$ cat src/rtl/enc_pkg.sv
// enc_pkg
//   Shared definitions for the one-hot decoder / bit-encoder family.
//   - state_t : two-state serializer encoding (ST_IDLE, ST_EMIT)
//   - vec_width(n) : request vector width for an n-bit index (1 << n)
package enc_pkg;

   typedef enum logic {
      ST_IDLE = 1'b0,
      ST_EMIT = 1'b1
   } state_t;

   function automatic int vec_width(input int n);
      return 1 << n;
   endfunction

endpackage : enc_pkg

$ cat src/rtl/decoder.sv
// decoder
//   Binary-to-one-hot decoder.
//   Ports:
//     a_i  in  N   binary index
//     y_o  out W   one-hot vector with bit a_i set (W = 1 << N)
module decoder
   import enc_pkg::*;
#(
   parameter int N = 2
) (
   input  logic [N-1:0]      a_i,
   output logic [(1<<N)-1:0] y_o
);

   localparam int W = vec_width(N);

   always_comb begin
      y_o = '0;
      for (int i = 0; i < W; i++) begin
         y_o[i] = (a_i == i[N-1:0]);
      end
   end

endmodule : decoder

$ cat src/rtl/prio_enc.sv
// prio_enc
//   Combinational lowest-set-bit finder.
//   Ports:
//     vec_i  in  W   vector to scan (W = 1 << N)
//     idx_o  out N   index of the lowest set bit (0 when vec_i is all-zero)
//     any_o  out 1   at least one bit of vec_i is set
module prio_enc
   import enc_pkg::*;
#(
   parameter int N = 2
) (
   input  logic [(1<<N)-1:0] vec_i,
   output logic [N-1:0]      idx_o,
   output logic              any_o
);

   localparam int W = vec_width(N);

   // Scanning from the top down lets the lowest set bit win the last assignment.
   always_comb begin
      idx_o = '0;
      any_o = 1'b0;
      for (int i = W - 1; i >= 0; i--) begin
         if (vec_i[i]) begin
            idx_o = i[N-1:0];
            any_o = 1'b1;
         end
      end
   end

endmodule : prio_enc

$ cat src/rtl/seq_bit_encoder.sv
// seq_bit_encoder
//   Captures a multi-hot request vector and returns the index of each set bit,
//   one per output handshake, in priority order (LSB-first or MSB-first).
//   An all-zero vector produces a single dummy beat flagged by out_zero.
//
//   Handshakes: a transfer happens on a rising edge where valid && ready are both
//   high. valid never depends combinationally on ready, and once out_valid is
//   raised it, out_idx, out_last and out_zero stay stable until the beat transfers.
//
//   Ports:
//     clk        in  1   clock, rising edge
//     rst        in  1   synchronous active-high reset
//     in_valid   in  1   in_vec is valid
//     in_ready   out 1   a vector can be captured this cycle
//     in_vec     in  W   multi-hot request vector (W = 1 << N)
//     out_valid  out 1   out_idx/out_last/out_zero are valid
//     out_ready  in  1   consumer accepts the current index
//     out_idx    out N   index of the highest-priority pending bit
//     out_last   out 1   final beat for the captured vector
//     out_zero   out 1   captured vector was all-zero
//     dbg_state  out 1   current FSM state (state_t encoding)
module seq_bit_encoder
   import enc_pkg::*;
#(
   parameter int N         = 2,
   parameter bit LSB_FIRST = 1'b1
) (
   input  logic              clk,
   input  logic              rst,
   input  logic              in_valid,
   output logic              in_ready,
   input  logic [(1<<N)-1:0] in_vec,
   output logic              out_valid,
   input  logic              out_ready,
   output logic [N-1:0]      out_idx,
   output logic              out_last,
   output logic              out_zero,
   output logic              dbg_state
);

   localparam int         W   = vec_width(N);
   localparam logic [W-1:0] ONE = W'(1);

   state_t         state_q, state_d;
   logic [W-1:0]   pending_q, pending_d;
   logic           zero_q, zero_d;
   logic           init_q;

   logic [W-1:0]   scan_vec;
   logic [N-1:0]   scan_idx;
   logic [N-1:0]   prio_idx;
   logic           scan_any;
   logic [W-1:0]   clr_mask;
   logic           single_left;
   logic           emit;

   // MSB-first priority reuses the lowest-bit finder on the bit-reversed vector;
   // reversing position i maps to W-1-i, which is ~i for a power-of-two width.
   generate
      if (LSB_FIRST) begin : g_lsb
         assign scan_vec = pending_q;
         assign prio_idx = scan_idx;
      end else begin : g_msb
         for (genvar i = 0; i < W; i++) begin : g_rev
            assign scan_vec[i] = pending_q[W-1-i];
         end
         assign prio_idx = ~scan_idx;
      end
   endgenerate

   prio_enc #(.N(N)) u_prio (
      .vec_i (scan_vec),
      .idx_o (scan_idx),
      .any_o (scan_any)
   );

   decoder #(.N(N)) u_dec (
      .a_i (out_idx),
      .y_o (clr_mask)
   );

   // At most one bit pending: clearing the lowest set bit leaves nothing.
   assign single_left = ((pending_q & (pending_q - ONE)) == '0);
   assign emit        = (state_q == ST_EMIT);

   // All outputs come from registered state only. init_q holds in_ready low
   // during reset and releases it on the first edge with rst low.
   assign out_valid = emit;
   assign out_idx   = (emit && scan_any) ? prio_idx : '0;
   assign out_last  = emit && single_left;
   assign out_zero  = emit && zero_q;
   assign in_ready  = !emit && init_q;
   assign dbg_state = state_q;

   always_comb begin
      state_d   = state_q;
      pending_d = pending_q;
      zero_d    = zero_q;
      case (state_q)
         ST_IDLE: begin
            if (in_valid && in_ready) begin
               pending_d = in_vec;
               zero_d    = (in_vec == '0);
               state_d   = ST_EMIT;
            end
         end
         ST_EMIT: begin
            if (out_ready) begin
               // For a zero vector this clears bit 0, which is already clear.
               pending_d = pending_q & ~clr_mask;
               if (single_left) begin
                  state_d = ST_IDLE;
                  zero_d  = 1'b0;
               end
            end
         end
         default: state_d = ST_IDLE;
      endcase
   end

   always_ff @(posedge clk) begin
      if (rst) begin
         state_q   <= ST_IDLE;
         pending_q <= '0;
         zero_q    <= 1'b0;
         init_q    <= 1'b0;
      end else begin
         state_q   <= state_d;
         pending_q <= pending_d;
         zero_q    <= zero_d;
         init_q    <= 1'b1;
      end
   end

endmodule : seq_bit_encoder

$ cat config.mk
export PLATFORM = asap7
export DESIGN_NAME = seq_bit_encoder
export DESIGN_NICKNAME = d
export VERILOG_FILES = /design/src/rtl/enc_pkg.sv /design/src/rtl/decoder.sv /design/src/rtl/prio_enc.sv /design/src/rtl/seq_bit_encoder.sv
export SDC_FILE = /design/constraint.sdc
export NUM_CORES = 1
export LEC_CHECK = 0
export BUFFER_PORTS_ARGS = -buffer_cell BUFx2_ASAP7_75t_R
export CAP_MARGIN = 15
export CORE_AREA = 1 1 5.1 5.3
export CORNER = WC
export DETAILED_ROUTE_END_ITERATION = 7
export DIE_AREA = 0 0 6.1 6.3
export GPL_TIMING_DRIVEN = 1
export PLACE_DENSITY = 0.69
export SLEW_MARGIN = 20
export SYNTH_ARGS = -nofsm -noshare
export SYNTH_HDL_FRONTEND = slang
export SYNTH_SLANG_ARGS = --single-unit
$ cat constraint.sdc
# times in ps, capacitances in fF
create_clock -name clk -period 360 [get_ports clk]
set_input_delay 36 -clock clk [delete_from_list [all_inputs] [get_ports clk]]
set_output_delay 36 -clock clk [all_outputs]
set_load 5 [all_outputs]
==> results.ini, run 1 <==
[outcome]
outcome = complete, no violations

[grt]
grt_max_degree = 12
grtUsageTotal_pct = 4.98
grt_pass1_vias = 538
grt_pass1_wl_um = 237
overflow = 0

[synthesis]
yosysUniqueCellTypes = 25
synth_top_area_share_pct = 28.3
syn_area_per_cell_um2 = 0.124
syn_area_um2 = 7.20
yosysMostFrequentCell = DFFHQNx1
ys_ff_latch = 7
synthArstFlopShare_pct = 0
yosysSeqAreaShare_pct = 28.3
synth_area_leaders = DFFHQNx1 (28%), AND3x1 (7.3%), OA21x2 (7.1%)
synth_top_cells_by_count = DFFHQNx1 (7), AND3x1 (6), INVx1 (6)
syn-num-nets = 66
synth-main-ff-cell = DFFHQNx1
synth_top_area_cell = DFFHQNx1
synthCells = 58
ys_warn_count = 1

[routing]
m4_length_um = 21
drc_errors = 0
postRouteAntennaNets = 0
num_vias = 595
vias_per_cell = 5.41
drt_iter0_markers = 7
dr_wl_m3_um = 62
wl_per_cell_um = 1.30
routed_wl_um = 143
dr.pass1.iters = 2
wl_m2_um = 53

[power_and_ir_drop]
p_leak_nw = 120
peakVddDrop_uv = 1220
power.density_mw_per_mm2 = 5170
p_total_mw = 0.0487

[cells_and_area]
fin_area_um2 = 9.40
fillers = 104
diodes = 0
drive_above_1_share_pct = 50.0
final_nets = 89
syn2layout_area_growth_pct = 30.6

[clock_network]
ctsResizeCount = 0
insertion_delay_ps = 54
cts_max_level = 1
cts_root_buffer = BUFx2
cts-buffers-inserted = 3
path_clk_slew_ps = 24
cts_setup_buffers = 7
cts_hold_buffers = 0
clockBufferDepth = 2
clock-sinks = 7
cts_tree = done

[worst_setup_path]
cp_max_fo = 6
worstSetupEndpointType = primary output
crit_slowest_cell = DFFHQNx1
path_cells = OA211x2 -> OA21x2 -> BUFx2
cp_slowest_stage_delay_ps = 105
start_kind = register
worstSetupPathType = reg -> out
worstPathRequired_ps = 324
worstPathArrival_ps = 315

[place]
place.gp.congestion = 0.480
dp.final_hpwl_um = 107
dp_slack_ps = 57.3
dpl-instance-area_um2 = 8.51
port_buffers = 14

[sta]
fin_crit_ps = 351
layout_setup_ws_ps = 8.59
setup_viol = 0
fin_worst_skew_ps = 3.30
hold_slack_ps = 10.3
clock.fmax_ghz = 2.85
max_slew_margin_pct = 69.9
finalCritPeriodShare_pct = 97.6
worstMarginPinSlew_ps = 96.2
drv_slew = 0
hold_violations = 0

[die]
die_x_um = 6.10
dieArea_um2 = 38.4
die_h_um = 6.30
rows = 15
initial_core_util_pct = 43.9
top_level_ports = 15
coreArea_um2 = 16.4

[hold_path]
hold_class = in -> reg

[job]
max_cap_viol_count = 0

stage by stage:
step | TNS, ps | cells | utilization [%]
CTS | 0 | 109 | 56.9
global route | -1.18 | 110 | 57.3
global placement | 0 | 98 | 51.9
finish | 0 | 110 | 57.3
detailed placement | 0 | 98 | 51.9
floorplan | 0 | 58 | -
cells by family after synthesis:
logic type             count (synthesis)  synth area share (%)
buffers and inverters                 13                  16.8
AND/OR/NAND/NOR                       23                  29.6
flip-flops                             7                  28.3
AO/OA/AOI/OAI                         15                  25.3
state kept, by name, indices dropped and copies added (netlist names):
signal     cells
dbg_state      1
zero_q         1
init_q         1
pending_q      4
path summary, 6_finish.rpt:
check | to | from | cells past startpoint | slack, ps
worst max-delay path | out_last | pending_q[1]$_SDFFE_PP0P_ | 3 | 9
worst min-delay path | pending_q[2]$_SDFFE_PP0P_ | rst | 2 | 10
worst max register to register | zero_q$_SDFFE_PP0P_ | dbg_state$_SDFF_PP0_ | 5 | 56
worst min register to register | zero_q$_SDFFE_PP0P_ | zero_q$_SDFFE_PP0P_ | 2 | 120
where the power goes:
group	leakage (nW)	switching (mW)	internal (mW)
Combinational	97.5	0.00676	0.00637
Clock	3.77	0.00661	0.00869
Sequential	18.9	0.000972	0.0191
Total	120	0.0143	0.0342
routing by layer:
| metal | track usage (%) | vias up | share of wire (%) |
|---|---|---|---|
| M1 | - | 246 | - |
| M5 | 2.18 | 0 | 3.5 |
| M3 | 8.30 | 45 | 43 |
| M2 | 11.2 | 297 | 37 |
| M6 | 0 | 0 | 0 |
| M4 | 3.21 | 7 | 15 |
| M7 | 0 | - | 0 |
placed cells by master, fill, tap and decap left out, drive strengths merged:
cell | netlist | layout
OAI21 | 1 | 1
AND2 | 2 | 2
INV | 7 | 7
AO22 | 1 | 1
AOI221 | 1 | 1
AND3 | 6 | 6
OAI22 | 1 | 1
NOR2 | 5 | 5
BUF | 6 | 28
OA33 | 1 | 1
AO32 | 1 | 1
AO21 | 1 | 1
OA211 | 2 | 2
NOR3 | 1 | 1
OR3 | 3 | 3
OA21 | 5 | 5
AOI21 | 1 | 1
OR4 | 1 | 1
AND4 | 2 | 2
NAND2 | 3 | 3
DFFHQN | 7 | 7
cell type report:
| class | count | area [um2] | share of cell area, % |
|---|---|---|---|
| Sequential cell | 7 | 2.04 | 21.7 |
| Inverter | 7 | 0.408 | 4.34 |
| Multi-Input combinational cell | 38 | 3.95 | 42.0 |
| Tap cell | 30 | 0.875 | 9.30 |
| Timing Repair Buffer | 24 | 1.84 | 19.5 |
| Clock buffer | 4 | 0.292 | 3.10 |
critical path: cells and delay by family (launching register included):
family / cells / cell delay, ps
buf+inv: 1 / 42
compound gates: 2 / 113
flops: 1 / 105
Note: power is estimated with default switching activity, not from simulation.
==> inputs of run 2 (changes only) <==
--- a/config.mk
+++ b/config.mk
@@ -9,9 +9,10 @@
 export CAP_MARGIN = 15
 export CORE_AREA = 1 1 5.1 5.3
 export CORNER = WC
+export CTS_CLUSTER_SIZE = 28
 export DETAILED_ROUTE_END_ITERATION = 7
 export DIE_AREA = 0 0 6.1 6.3
-export GPL_TIMING_DRIVEN = 1
+export GPL_TIMING_DRIVEN = 0
 export PLACE_DENSITY = 0.69
 export SLEW_MARGIN = 20
 export SYNTH_ARGS = -nofsm -noshare
==> constraint.sdc (replaced) <==
# times in ps, capacitances in fF
create_clock -name clk -period 400 [get_ports clk]
set_input_delay 40 -clock clk [delete_from_list [all_inputs] [get_ports clk]]
set_output_delay 40 -clock clk [all_outputs]
set_load 5 [all_outputs]
==> run 2 against run 1 <==
- setup slack improved by 24 ps
- sequential power fell by 9%
- sequential share of layout area grew 0.20 points
- cell count decreased by 4.5%
- routed wire length down 13%
- worst hold slack got worse by 4.6 ps
- register-to-register slack gained 38 ps
- total power decreased by 10%
==> results.ini, run 2 (synthesis results as in run 1) <==
[clock_network]
clock-sinks = 7  ; unchanged
cts-buffers-inserted = 3  ; unchanged
path_clk_slew_ps = 23  ; about the same
cts_max_level = 1  ; unchanged
cts_hold_buffers = 0  ; unchanged
insertion_delay_ps = 54  ; about the same
clockBufferDepth = 2  ; unchanged
ctsResizeCount = 0  ; unchanged
cts_tree = done
cts_setup_buffers = 0  ; -7
cts_root_buffer = BUFx2

[die]
initial_core_util_pct = 43.9  ; unchanged
dieArea_um2 = 38.4  ; unchanged
die_h_um = 6.30  ; unchanged
coreArea_um2 = 16.4  ; unchanged
die_x_um = 6.10  ; unchanged
rows = 15  ; unchanged
top_level_ports = 15  ; unchanged

[worst_setup_path]
worstPathRequired_ps = 360  ; +36 ps
start_kind = register
endpoint = out_last
ff2ff_setup_slack_ps = 93  ; +38 ps
r2r_cells = 4  ; -1
r2r-start = pending_q[3]$_SDFFE_PP0P_
cp_max_fo = 6  ; unchanged
worstSetupEndpointType = primary output
worstSetupPathType = reg -> out
timing.rr.end = zero_q$_SDFFE_PP0P_
startpoint = pending_q[3]$_SDFFE_PP0P_
worstPathArrival_ps = 328  ; +12 ps

[grt]
grt_pass1_wl_um = 213  ; -10%
grtUsagem3_pct = 6.83  ; -1.5 points
grt_busiest_layer = M2
overflow = 0  ; unchanged
grt_pass1_vias = 512  ; -4.8%
m4_usage_pct = 2.64  ; -0.57 points
grtUsageTotal_pct = 4.39  ; -0.60 points
grtUsagem2_pct = 10.6  ; -0.60 points
grt_max_degree = 12  ; unchanged

[sta]
max_slew_margin_pct = 71.2  ; +1.3 points
worstMarginPinSlew_ps = 92.1  ; -4.12 ps
layout_setup_ws_ps = 32.3  ; +23.8 ps
fin_crit_ps = 368
finalCritPeriodShare_pct = 91.9
fin_tns_setup_ps = 0  ; unchanged
setup_viol = 0  ; unchanged
fin_worst_skew_ps = 2.88  ; -0.419 ps
drv_slew = 0  ; unchanged
rsz0062_at_grt = false
hold_violations = 0  ; unchanged
clock.fmax_ghz = 2.72
hold_slack_ps = 5.65  ; -4.64 ps

[cells_and_area]
regArea_um2 = 2.04  ; unchanged
fin_area_um2 = 9.32  ; -0.93%
multi_input_area_um2 = 3.95  ; unchanged
drive_above_1_share_pct = 46.7  ; -3.3 points
top_register = pending_q
final_nets = 84  ; -5.6%
layout_common_cells = BUFx2 (18), DFFHQNx1 (7), INVx1 (6), AND3x1 (6)
fillers = 107  ; +2.9%
layout_commonest_cell = BUFx2
syn2layout_area_growth_pct = 29.3
largest_reg_flops = 4  ; unchanged
diodes = 0  ; unchanged

[hold_path]
hold_class = in -> reg
worstHoldStart = rst

[power_and_ir_drop]
power.density_mw_per_mm2 = 4700  ; -9.2%
combPwrFrac_pct = 27.5  ; +0.3 points
pwr-share-seq_pct = 41.6  ; +0.3 points
intPower_mw = 0.0311  ; -9.2%
p_total_mw = 0.0438  ; -10%
power_frac_clock_pct = 31.0  ; -0.5 points
sw_frac_of_total_pct = 28.7  ; -0.76 points
p_leak_nw = 125  ; +3.6%
peakVddDrop_uv = 1250  ; +1.8%
p_sw_mw = 0.0126  ; -12%

[routing]
postRouteAntennaNets = 0  ; unchanged
routed_wl_um = 124  ; -13%
drt_iter0_markers = 6  ; -1
vias_per_cell = 5.22  ; -3.5%
wl_m2_um = 55  ; +3.8%
wl_per_cell_um = 1.18  ; -9.2%
dr.pass1.iters = 2  ; unchanged
m4_length_um = 16  ; -24%
num_vias = 548  ; -7.9%
dr_wl_m3_um = 48  ; -23%
drc_errors = 0  ; unchanged

[place]
dpl-instance-area_um2 = 9.03  ; +6.0%
dp.final_hpwl_um = 102  ; -5.0%
dp_slack_ps = 92.3  ; +35.0 ps
place.gp.congestion = 0.477  ; -0.67%
port_buffers = 13  ; -1

[job]
max_cap_viol_count = 0  ; unchanged

[outcome]
outcome = complete, no violations

==> run 2: cell types whose count changed in the layout (fill, tap and decap cells not counted) <==
cell / delta
BUFx2: -8
BUFx3: +1
BUFx6f: +1
BUFx12f: +1
==> run 2: how the worst min path moves through the flow <==
stage	to	slack (ps)	depth (start not counted)
6_report	pending_q[2]$_SDFFE_PP0P_	6	2
5_1_grt	pending_q[2]$_SDFFE_PP0P_	5	2
4_1_cts	pending_q[2]$_SDFFE_PP0P_	6	2
3_5_place_dp	pending_q[2]$_SDFFE_PP0P_	67	2
3_3_place_gp	pending_q[2]$_SDFFE_PP0P_	67	2
2_1_floorplan	pending_q[2]$_SDFFE_PP0P_	54	2
==> run 2: power groups by stage <==
stage / sequential (mW) / clock [mW] / combinational (mW)
2_1_floorplan: 0.0186 / 0 / 0.00969
3_3_place_gp: 0.0187 / 0 / 0.0121
3_5_place_dp: 0.0187 / 0 / 0.0121
4_1_cts: 0.0182 / 0.0136 / 0.0121
5_1_grt: 0.0182 / 0.0144 / 0.0126
6_report: 0.0182 / 0.0135 / 0.0120
==> run 2: critical path: stages (launching register included) <==
cell	delay (ps)
DFFHQNx1	110
OA211x2	82
OA21x2	39
BUFx2	41
==> run 2: through the flow <==
step,instances,utilization (%)
floorplan,58,-
global placement,101,55.0
detailed placement,101,55.0
CTS,105,56.8
global route,105,56.8
finish,105,56.8
==> run 2: per-layer routing <==
| layer | vias up | part of all wire (%) |
|---|---|---|
| M1 | 236 | - |
| M2 | 279 | 44 |
| M3 | 26 | 39 |
| M4 | 5 | 13 |
| M5 | 2 | 1.6 |
| M6 | 0 | 0 |
| M7 | - | 0 |
==> run 2: layout make-up <==
class | count | share of cell area (%)
inverters | 7 | 4.38
repair buffers | 13 | 10.2
plain buffers | 6 | 8.61
well taps | 30 | 9.39
multi-input cells | 38 | 42.4
flip-flops and latches | 7 | 21.9
clock buffers | 4 | 3.13
